<file path="config.mk">
export PLATFORM = ihp-sg13g2
export DESIGN_NAME = fetch_stage
export DESIGN_NICKNAME = d
export VERILOG_FILES = /design/src/rtl/fetch_stage.sv
export SDC_FILE = /design/constraint.sdc
export NUM_CORES = 1
export LEC_CHECK = 0
export BUFFER_PORTS_ARGS = -buffer_cell sg13g2_buf_2
export CAP_MARGIN = 20
export CELL_PAD_IN_SITES_DETAIL_PLACEMENT = 0
export CELL_PAD_IN_SITES_GLOBAL_PLACEMENT = 1
export CORE_MARGIN = 30
export CORE_UTILIZATION = 38
export CTS_BUF_LIST = sg13g2_buf_8
export CTS_CLUSTER_DIAMETER = 50
export DETAILED_ROUTE_END_ITERATION = 16
export MAX_ROUTING_LAYER = Metal4
export PLACE_DENSITY = 0.86
export SYNTH_ARGS = -nofsm -noshare
export SYNTH_HDL_FRONTEND = slang
export SYNTH_SLANG_ARGS = --single-unit
</file>
<file path="constraint.sdc">
create_clock -name clk -period 1.2 [get_ports clk]
set_input_delay 0.06 -clock clk [delete_from_list [all_inputs] [get_ports clk]]
set_output_delay 0.06 -clock clk [all_outputs]
set_load 0.03 [all_outputs]
</file>
<file path="src/rtl/fetch_stage.sv">
// Instruction-fetch stage: program counter, instruction-memory address and the
// IF/ID pipeline register. Supports hazard stalls, EX redirects, a start
// handshake after reset, and a halt word that freezes fetch until reset.
module fetch_stage #(
  parameter logic [7:0]  RESET_PC  = 8'h00,
  parameter logic [31:0] HALT_WORD = 32'hFFFF_FFFF
) (
  input  logic        clk,
  input  logic        rst,
  input  logic        start,
  input  logic        stall,
  input  logic        redirect,
  input  logic [7:0]  redirect_addr,
  output logic [7:0]  imem_addr,
  input  logic [31:0] imem_rdata,
  output logic [31:0] if_instr,
  output logic [7:0]  if_pc,
  output logic [7:0]  if_pc_next,
  output logic        if_valid,
  output logic        halted,
  output logic [15:0] fetch_count
);

  typedef enum logic [1:0] {
    ST_IDLE   = 2'b00,
    ST_RUN    = 2'b01,
    ST_HALTED = 2'b10
  } state_e;

  state_e      state_q, state_d;
  logic [7:0]  pc_q, pc_d;
  logic [31:0] if_instr_q, if_instr_d;
  logic [7:0]  if_pc_q, if_pc_d;
  logic [7:0]  if_pc_next_q, if_pc_next_d;
  logic        if_valid_q, if_valid_d;
  logic        halted_q, halted_d;
  logic [15:0] fetch_count_q, fetch_count_d;

  // Next-state and IF/ID update; every register holds unless a rule below fires.
  always_comb begin
    state_d       = state_q;
    pc_d          = pc_q;
    if_instr_d    = if_instr_q;
    if_pc_d       = if_pc_q;
    if_pc_next_d  = if_pc_next_q;
    if_valid_d    = if_valid_q;
    halted_d      = halted_q;
    fetch_count_d = fetch_count_q;

    case (state_q)
      ST_IDLE: begin
        // No fetch while idle, but a redirect may still preset the PC.
        if_valid_d = 1'b0;
        if (redirect) begin
          pc_d = redirect_addr;
        end else begin
          pc_d = pc_q;
        end
        if (start) begin
          state_d = ST_RUN;
        end else begin
          state_d = ST_IDLE;
        end
      end

      ST_RUN: begin
        if (redirect) begin
          // Taken branch/jump squashes the word in flight: insert one bubble.
          pc_d         = redirect_addr;
          if_instr_d   = 32'h0000_0000;
          if_valid_d   = 1'b0;
          if_pc_d      = 8'h00;
          if_pc_next_d = 8'h00;
        end else if (stall) begin
          // Hazard hold: all registers keep their defaults.
          pc_d = pc_q;
        end else if (imem_rdata == HALT_WORD) begin
          // Halt word is never issued; PC stays pointing at it.
          state_d    = ST_HALTED;
          if_instr_d = 32'h0000_0000;
          if_valid_d = 1'b0;
          halted_d   = 1'b1;
        end else begin
          if_instr_d    = imem_rdata;
          if_pc_d       = pc_q;
          if_pc_next_d  = pc_q + 8'd1;
          if_valid_d    = 1'b1;
          pc_d          = pc_q + 8'd1;
          fetch_count_d = fetch_count_q + 16'd1;
        end
      end

      ST_HALTED: begin
        // Frozen until reset; start, stall and redirect are ignored.
        if_valid_d = 1'b0;
        halted_d   = 1'b1;
      end

      default: begin
        state_d    = ST_IDLE;
        if_valid_d = 1'b0;
        halted_d   = 1'b0;
      end
    endcase
  end

  // State and pipeline registers with synchronous reset.
  always_ff @(posedge clk) begin
    if (rst) begin
      state_q       <= ST_IDLE;
      pc_q          <= RESET_PC;
      if_instr_q    <= 32'h0000_0000;
      if_pc_q       <= 8'h00;
      if_pc_next_q  <= 8'h00;
      if_valid_q    <= 1'b0;
      halted_q      <= 1'b0;
      fetch_count_q <= 16'h0000;
    end else begin
      state_q       <= state_d;
      pc_q          <= pc_d;
      if_instr_q    <= if_instr_d;
      if_pc_q       <= if_pc_d;
      if_pc_next_q  <= if_pc_next_d;
      if_valid_q    <= if_valid_d;
      halted_q      <= halted_d;
      fetch_count_q <= fetch_count_d;
    end
  end

  assign imem_addr   = pc_q;
  assign if_instr    = if_instr_q;
  assign if_pc       = if_pc_q;
  assign if_pc_next  = if_pc_next_q;
  assign if_valid    = if_valid_q;
  assign halted      = halted_q;
  assign fetch_count = fetch_count_q;

endmodule

</file>
# Yosys cells after proc, flatten, opt, wreduce, memory -nomap -nowiden
# Cells that the tools add are included.
[totals]
ff_bits = 76
out_inout_bits = 74
[classes]
mux = 22
reduce_logical = 9
bitwise_logic = 6
n_addsub = 2
n_eq_ne = 11
[ops]
columns = ["cell", "n"]
rows = [
  ["32-bit two-way mux", 3],
  ["8-bit two-way mux", 8],
  ["32-bit equality test (second input constant)", 1],
  ["16-bit by 1-bit adder with 16-bit output (second input constant)", 1],
  ["8-bit case mux with 2 select lines", 1],
  ["4-bit AND reduction", 4],
  ["2-bit != test (second input constant)", 5],
  ["8-bit by 1-bit adder with 8-bit output (second input constant)", 1],
  ["2-bit two-way mux", 3],
  ["3-bit != test (second input constant)", 2],
  ["1-bit inverter", 6],
  ["2-bit case mux with 3 select lines", 1],
  ["1-bit two-way mux", 5],
  ["1-bit case mux with 3 select lines", 1],
  ["3-bit AND reduction", 1],
  ["3-bit OR reduction", 1],
  ["2-bit by 1-bit equality test with 1-bit output (second input constant)", 1],
  ["2-bit equality test (second input constant)", 1],
  ["2-bit logical NOT", 1],
  ["2-bit by 1-bit != test with 1-bit output (second input constant)", 1],
  ["2-bit AND reduction", 1],
  ["2-bit nonzero test", 1],
]

# Depth between registers and ports, before layout
# Gate-level depths: netlist of run 1.
[logic_depth]
depth_word = 5
depth_mapped = 7

# Worst setup path before layout of run 1
# No wires, ideal clock.
[synth_path]
kind = "register to register"
from = "reg fetch_count_q[2] (netlist: fetch_count[2])"
to = "reg fetch_count_q[13] (netlist: fetch_count[13])"
arrival_time_ps = 1117
setup_ps = 122
t_required_ps = 1078
slack_ps = -39
stages_incl_launch_ff = 6
cell_sequence = "dfrbpq_1 > and4_1 > and4_1 > nand3_1 > nor3_1 > mux2_1"
[synth_via]
elab_chain_cells = 1
[synth_lines]
columns = ["element", "line", "source"]
rows = [
  ["from (decl)", "37", "logic [15:0] fetch_count_q, fetch_count_d;"],
  ["from (signal assigned)", "126", "fetch_count_q <= fetch_count_d;"],
  ["16-bit by 1-bit adder with 16-bit output", "89", "fetch_count_d = fetch_count_q + 16'd1;"],
]
# Every way passes these cells.
# A chain may end at the register's enable or synchronous reset.

# Worst setup path in the final report of run 1
[layout_path]
from = "reg fetch_count_q[3] (netlist: fetch_count[3])"
to = "reg fetch_count_q[12] (netlist: fetch_count[12])"
# The elaborated chain is that of the path after synthesis.

==> run metrics, run 1 <==
worst path cell trace=and4_1 > and4_1 > buf_2 > nand4_1 > or4_1 > nand2_1; Yosys warnings=1; Tightest Pin Transition=0.281 ns; Peak supply drop=0.00568 V; Mapped Avg Cell Area=17.5 µm²; Crit path top cell by count=and4_1; DR vias/cell=5.43; max-fanout violation count=1; fin util=53.6%; Mapped Cells=387; slew margin rel.=88.8%; switching share of power=17.4%; Initial DRC Count=163; Die H=194 µm; CP max FO=3; RSZ-0062 raised after global routing=yes; WS Path Type=reg -> reg; violated checks=max-fanout violations; worst-case clock skew=0.00417 ns; RePlAce Congestion=0.728; worst min path class=in -> reg; H-tree levels=4; Clock power frac=30.9%; slowest stage delay, CP=0.22 ns; Setup violations, final=0; critical path launch point type=flop; DRC=0; nets@finish=695; final WL=16900 µm; TAP cells=0; GR Util All Layers=8.57%; Sequential Power Share=61.4%; CP arrival=1.29 ns; initial antenna violation count=0; CP top delay family=simple AND/OR/NAND/NOR gates; number of global-route vias before repair=3795; number of CTS-inserted buffers=17; Crit path buffers/inverters=1; hpwl dp=14100 µm; DR WL Metal3=8180 µm; slowest CP cell=or4_1; largest net degree at the start of global routing=17; Clock Path Buffers=2; Pre-Repair DR Iteration Count=4; TritonCTS clock tree=done; #FFs+latches synth=76; die area=37500 µm²; global-route wire length before repair=25700 µm; total gr overflow=0; routed len/inst=25.5 µm; internal power=4.73 mW; Metal2 wire length=8410 µm; core area=17600 µm²; Hold WS=0.0389 ns; Area Growth Syn to Fin=39.1%; Metal4 WL=337 µm; effective utilization at floorplan=38.6%; CTS Sinks=76; Worst-path clk slew=0.03 ns; root buffer cell=buf_8; status=finished with violations; ANT nets after route=0; via count=3597; Comb pwr share=7.7%; num ports=119; Hold Fails Final Rpt=0; die width=194 µm; critical path required time=1.31 ns; commonest non-fill, non-tap cell in the layout=buf_2; count of different cell masters after synthesis=32; max-slew violation count=0; Buffers on Ports=118; min cycle time layout=1.18 ns; Tcrit/Tclk final=98.3%; register area share after synthesis=54.9%; layout cell share with drive strength beyond 1=25.9%; Crit. End Element=flop; most frequent cells in the layout=128 x buf_2, 76 x tiehi, 72 x dfrbpq_1; Post-Syn Area=6780 µm²; Achievable Freq=848 MHz; max cap viols=0; Cell Pwr Density=608 nW/µm²; LEAKAGE=557 nW; diodes inserted=0; Row Count=35; worst-skew pair later-pin latency=0.23 ns; P_sw=1.00 mW
[metal layers]
| layer | track usage, % | part of all wire (%) |
|---|---|---|
| Metal2 | 14.5 | 50 |
| Metal3 | 10.6 | 48 |
| Metal4 | 0 | 2.0 |
| Metal5 | - | 0 |
[metrics by stage]
stage	cell area [µm²]	setup TNS [ns]	setup WS [ns]	instances	power, mW
after detailed placement	8880	-3.58	-0.0786	629	3.98
after floorplan	7330	0	0.00621	462	3.78
after CTS	9360	0	0.00203	661	5.78
after global placement	8880	-1.04	-0.0437	629	3.98
final	9430	0	0.0206	663	5.74
after global routing	9430	-0.207	-0.0728	663	5.94
[worst register-to-register path, delay by kind of cell, from the launching register on]
| kind | cells | stage delay (ns) |
|---|---|---|
| flops | 1 | 0.18 |
| buf+inv | 1 | 0.09 |
| simple gates | 5 | 0.79 |
[synthesized netlist by cell type]
cell      number  area (µm²)
and4_1         4        58.1
nand4_1       18         196
and3_1         2        25.4
a21o_1        17         216
nor4_2         2        43.5
nor4_1         4        43.5
inv_1         14        76.2
nand2b_1       6        54.4
xor2_1         1        14.5
nand3_1       12         109
nor3_1        14         127
nor2b_1       11        99.8
or2_1          2        18.1
nand2_1       12        87.1
nand3b_1       2        25.4
mux2_1         8         145
a21oi_2        1        14.5
buf_8          2        47.2
buf_2          6        54.4
dfrbpq_1      76        3720
buf_1         17         123
nor2_1        47         341
nand2_2        1        10.9
and2_1         1        9.07
a21oi_1       26         236
xnor2_1        7         102
or3_1          8         102
a22oi_1       33         358
or4_1          3        43.5
nor3_2         1        16.3
tiehi          1        7.26
o21ai_1       28         254
[sequential cells by signal (all words and copies together) (netlist names)]
register     count
if_instr        32
fetch_count     16
if_pc            8
if_pc_next       8
imem_addr        8
state_q          2
halted           1
if_valid         1
[repair_timing]
item,CTS,global route
setup buffers,0,2
resized for setup,0,10
endpoints found under the setup margin,2,44
pin swaps,2,7
hold buffers,0,0
[worst paths after layout]
check             slack, ns         endpoint           start  depth (start not counted)
setup / recovery       0.02  fetch_count[12]  fetch_count[3]                          6
hold / removal         0.04      if_instr[1]   imem_rdata[1]                          3
setup reg to reg       0.02  fetch_count[12]  fetch_count[3]                          6
hold reg to reg        0.30         if_pc[7]        if_pc[7]                          2
[power by group through the flow]
stage / Clock, mW / Combinational, mW / Sequential (mW)
floorplan: 0 / 0.180 / 3.60
global placement: 0 / 0.424 / 3.55
detailed placement: 0 / 0.429 / 3.55
CTS: 1.83 / 0.431 / 3.52
global route: 1.93 / 0.483 / 3.52
finish: 1.77 / 0.440 / 3.52
[cells by family (layout without fill, tap and decap cells)]
| group | Yosys count | count (layout) | share of synthesized area, % |
|---|---|---|---|
| AOI/OAI and AO/OA | 105 | 105 | 15.9 |
| xor gates and xnor gates | 8 | 8 | 1.71 |
| buffers and inverters | 39 | 240 | 4.44 |
| DFF | 76 | 76 | 54.9 |
| muxes | 8 | 8 | 2.14 |
| other | 1 | 76 | 0.107 |
| and+or+nand+nor | 150 | 150 | 20.8 |
[cell type report]
cell class              count  area (µm²)
clock buffers              17         401
clock inverters            15        81.6
fillers                  1014        8160
inverters                  14        76.2
multi-input cells         271        2790
flip-flops and latches     76        3730
tie cells                  76         552
repair buffers            194        1810
Note: power is estimated with default switching activity, not from simulation.
==> run 2: changes to the inputs <==
--- a/config.mk
+++ b/config.mk
@@ -10,8 +10,7 @@
 export CELL_PAD_IN_SITES_DETAIL_PLACEMENT = 0
 export CELL_PAD_IN_SITES_GLOBAL_PLACEMENT = 1
 export CORE_MARGIN = 30
-export CORE_UTILIZATION = 38
-export CTS_BUF_LIST = sg13g2_buf_8
+export CORE_UTILIZATION = 40
 export CTS_CLUSTER_DIAMETER = 50
 export DETAILED_ROUTE_END_ITERATION = 16
 export MAX_ROUTING_LAYER = Metal4
==> constraint.sdc (replaced) <==
create_clock -name clk -period 1.3 [get_ports clk]
set_input_delay 0.065 -clock clk [delete_from_list [all_inputs] [get_ports clk]]
set_output_delay 0.065 -clock clk [all_outputs]
set_load 0.03 [all_outputs]
==> run metrics, run 2 (synthesis results as in run 1) <==
root buffer cell=buf_4; worst path cell trace=dlygate4sd3_1 > buf_2 > nand4_1 > buf_2 > nor4_2 > buf_2 > a21oi_1 > a21o_1 > a21oi_1; Achievable Freq=796 MHz; Tightest Pin Transition=0.274 ns; CP arrival=1.46 ns; CTS Sinks=76; internal power=4.37 mW; Clock power frac=29.8%; worst min path class=in -> reg; Hold Fails Final Rpt=0; Crit. End Element=flop; Tcrit/Tclk final=96.7%; GR Util All Layers=9.35%; violated checks=max-fanout violations; max-slew violation count=0; RePlAce Congestion=0.719; CP max FO=5; Clock Path Buffers=2; Worst-path clk slew=0.03 ns; Row Count=34; core area=16700 µm²; initial antenna violation count=0; Metal2 GRT Util=16.5%; post-route cell area=9790 µm²; number of CTS-inserted buffers=17; slew margin rel.=89.1%; Hold WS=0.0354 ns; max cap viols=0; die width=190 µm; Die H=190 µm; Buffers on Ports=118; overall power=5.30 mW; worst-case clock skew=0.00439 ns; P_sw=0.932 mW; total gr overflow=0; Pre-Repair DR Iteration Count=4; grt peak-use layer=Metal2; diodes inserted=0; number of global-route vias before repair=3853; Comb pwr share=8.9%; final WL=18400 µm; max-fanout violation count=1; placed cell count=610; DR vias/cell=5.55; effective utilization at floorplan=40.7%; DRC=0; worst-skew pair later-pin latency=0.34 ns; H-tree levels=4; grt Metal4 use=0.0490%; slowest CP cell=dlygate4sd3_1; placed cell areas=8680 µm²; Sequential Power Share=61.3%; switching share of power=17.6%; most frequent cells in the layout=132 x buf_2, 76 x dfrbpq_1, 76 x tiehi; commonest non-fill, non-tap cell in the layout=buf_2; Peak supply drop=0.00791 V; Crit path top cell by count=buf_2; layout cell share with drive strength beyond 1=24.7%; status=finished with violations; TritonCTS clock tree=done; RSZ-0062 raised after global routing=no; min cycle time layout=1.26 ns; Metal3 Track Usage GR=11.0%; Cell Pwr Density=542 nW/µm²; Setup violations, final=0; die area=36200 µm²; ANT nets after route=0; Layout Cells excl Fill=675; routed len/inst=27.2 µm; WS Path Type=in -> reg; Area Growth Syn to Fin=44.4%; critical path required time=1.51 ns; final setup margin=0.0434 ns; LEAKAGE=487 nW; hpwl dp=14100 µm; worst slack, placed=-0.0638 ns; nets@finish=718; max FFs per register=32; slowest stage delay, CP=0.35 ns; num ports=119; largest net degree at the start of global routing=17; Initial DRC Count=215; critical path launch point type=primary input; via count=3748; TAP cells=0; global-route wire length before repair=27200 µm
==> run 2: changes by cell type in the layout (fill, tap and decap cells not counted), moves of 2 or more <==
cell	delta
buf_1	-18
buf_2	+4
buf_4	+5
buf_8	-7
dfrbpq_1	+4
dfrbpq_2	-4
dlygate4sd3_1	+39
inv_1	-11
nor3_1	+2
nor3_2	-2
==> run 2: metal layers <==
metal,routed length (µm),vias to the layer above
Metal3,8410,80
Metal4,353,0
Metal2,9600,1715
Metal5,0,-
Metal1,-,1953
==> run 2: final timing paths <==
check,from,endpoint,slack [ns],cells past startpoint
setup / recovery,imem_rdata[23],imem_addr[4],0.04,9
hold / removal,redirect_addr[3],imem_addr[3],0.04,4
setup reg to reg,fetch_count[4],fetch_count[15],0.06,5
hold reg to reg,if_instr[11],if_instr[11],0.30,2
==> run 2: through the flow <==
step | utilization, % | setup TNS [ns]
after floorplan | - | 0
after global placement | 52.1 | 0
after detailed placement | 52.1 | -0.694
after CTS | 58.4 | 0
after global routing | 58.8 | 0
final | 58.8 | 0
==> run 2: area by class of cell <==
cell class,instances,area [µm²]
Timing Repair Buffer,217,2270
Clock buffer,17,392
Inverter,14,76.2
Sequential cell,76,3720
Multi-Input combinational cell,271,2760
Clock inverter,4,21.8
Tie cell,76,552
Fill cell,919,6860
==> run 2: power by group through the flow <==
stage / registers [mW] / clock network (mW) / logic [mW]
detailed placement: 3.28 / 0 / 0.385
global placement: 3.28 / 0 / 0.378
CTS: 3.25 / 1.62 / 0.455
global route: 3.25 / 1.71 / 0.511
floorplan: 3.32 / 0 / 0.167
finish: 3.25 / 1.58 / 0.474
==> run 2: critical path: cells and delay by family <==
kind | cells | cell delay (ns)
AO/OA/AOI/OAI | 3 | 0.41
buffers and inverters | 4 | 0.69
AND/OR/NAND/NOR | 2 | 0.29
==> run 2: timing repair <==
action / 4_1_cts / 5_1_grt
hold endpoints to repair: 41 / 0
resized for setup: 0 / 5
setup endpoints to repair: 0 / 58
setup buffers: 0 / 6
hold buffers: 39 / 0
==> run 3: changes to the inputs <==
--- a/config.mk
+++ b/config.mk
@@ -15,6 +15,7 @@
 export DETAILED_ROUTE_END_ITERATION = 16
 export MAX_ROUTING_LAYER = Metal4
 export PLACE_DENSITY = 0.86
+export REMOVE_ABC_BUFFERS = 1
 export SYNTH_ARGS = -nofsm -noshare
 export SYNTH_HDL_FRONTEND = slang
 export SYNTH_SLANG_ARGS = --single-unit
==> run metrics, run 3 (synthesis results as in run 1) <==
max cap viols=0; Metal2 wire length=8980 µm; RePlAce Congestion=0.722; root buffer cell=buf_4; post-route cell area=9720 µm²; setup TNS=0 ns; LEAKAGE=491 nW; RSZ-0062 raised after global routing=no; Buffers on Ports=118; num ports=119; overall power=5.25 mW; TritonCTS clock tree=done; placed cell areas=8680 µm²; global-route wire length before repair=27100 µm; min cycle time layout=1.26 ns; slew margin rel.=87.7%; DR vias/cell=5.46; Tcrit/Tclk final=97.2%; worst-skew pair later-pin latency=0.33 ns; initial antenna violation count=0; Hold Fails Final Rpt=0; max-slew violation count=0; commonest non-fill, non-tap cell in the layout=buf_2; routed len/inst=26.5 µm; effective utilization at floorplan=40.7%; CP arrival=1.48 ns; number of global-route vias before repair=3891; Fill cells=907; critical path launch point type=primary input; GR Util All Layers=9.24%; status=finished with violations; hpwl dp=14200 µm; Metal4 WL=411 µm; core area=16700 µm²; Setup violations, final=0; max FFs per register=32; via count=3696; placed cell count=617; Initial DRC Count=156; die width=190 µm; critical path required time=1.51 ns; fin util=58.4%; nets@finish=720; CP max FO=7; Achievable Freq=791 MHz; total gr overflow=0; Worst-path clk slew=0.03 ns; die area=36200 µm²; Pre-Repair DR Iteration Count=4; WS Path Type=in -> reg; max-fanout violation count=1; H-tree levels=4; Peak supply drop=0.00421 V; number of CTS-inserted buffers=17; DR WL Metal3=8560 µm; Cell Pwr Density=540 nW/µm²; final setup margin=0.0363 ns; worst-case clock skew=0.00398 ns; Area Growth Syn to Fin=43.3%; Hold WS=0.0176 ns; largest net degree at the start of global routing=17; Crit. End Element=flop; most frequent cells in the layout=131 x buf_2, 76 x tiehi, 75 x dfrbpq_1; Clock Path Buffers=2; worst slack, placed=-0.0919 ns; worst min path class=in -> reg; final WL=17900 µm; diodes inserted=0; TAP cells=0; violated checks=max-fanout violations; CTS Sinks=76; Row Count=34; layout cell share with drive strength beyond 1=23.9%; max layer used=Metal4; DRC=0; Die H=190 µm; ANT nets after route=0; Layout Cells excl Fill=677; Tightest Pin Transition=0.308 ns
-- run 3: cell types whose count changed in the layout (fill, tap and decap cells not counted) --
cell | previous run | this run
a21oi_1 | 25 | 24
a21oi_2 | 2 | 3
buf_1 | 36 | 47
buf_2 | 132 | 131
buf_4 | 8 | 6
buf_8 | 19 | 16
dfrbpq_1 | 76 | 75
dfrbpq_2 | 0 | 1
dlygate4sd3_1 | 39 | 36
nor2_1 | 46 | 47
nor2_2 | 1 | 0
-- run 3: worst paths after layout --
check / to / cells past startpoint / from / slack (ns)
worst max-delay path: if_pc[1] / 9 / imem_rdata[12] / 0.04
worst max register to register: fetch_count[13] / 5 / fetch_count[4] / 0.11
worst min register to register: if_pc[2] / 2 / if_pc[2] / 0.30
worst min-delay path: imem_addr[6] / 5 / redirect_addr[6] / 0.02
-- run 3: critical path: stages --
cell,delay [ns]
dlygate4sd3_1,0.35
buf_2,0.08
nand4_1,0.19
nor4_2,0.17
buf_2,0.13
nand3b_1,0.12
a21oi_2,0.11
buf_2,0.14
a21o_1,0.12
-- run 3: routing by layer --
layer / up-vias / GRT usage, %
Metal5: - / -
Metal4: 0 / 0
Metal3: 71 / 11.4
Metal2: 1669 / 15.8
Metal1: 1956 / -
-- run 3: timing repair --
action,CTS,global route
hold buffers,36,0
setup endpoints to repair,0,64
endpoints found under the hold margin,38,0
setup buffers,0,3
gates resized for setup,0,5
-- run 3: where the power goes --
part | switching [mW] | internal, mW
combinational | 0.257 | 0.197
clock | 0.610 | 0.935
sequential | 0.0231 | 3.23
total | 0.890 | 4.36
-- run 3: cell type report --
cell class / instances / area, µm² / share of cell area (%)
tie: 76 / 552 / 5.67
clock inverter: 4 / 21.8 / 0.224
inverter: 14 / 76.2 / 0.784
multi-input combinational: 271 / 2760 / 28.4
timing repair buffer: 219 / 2190 / 22.5
sequential: 76 / 3720 / 38.3
clock buffer: 17 / 392 / 4.03
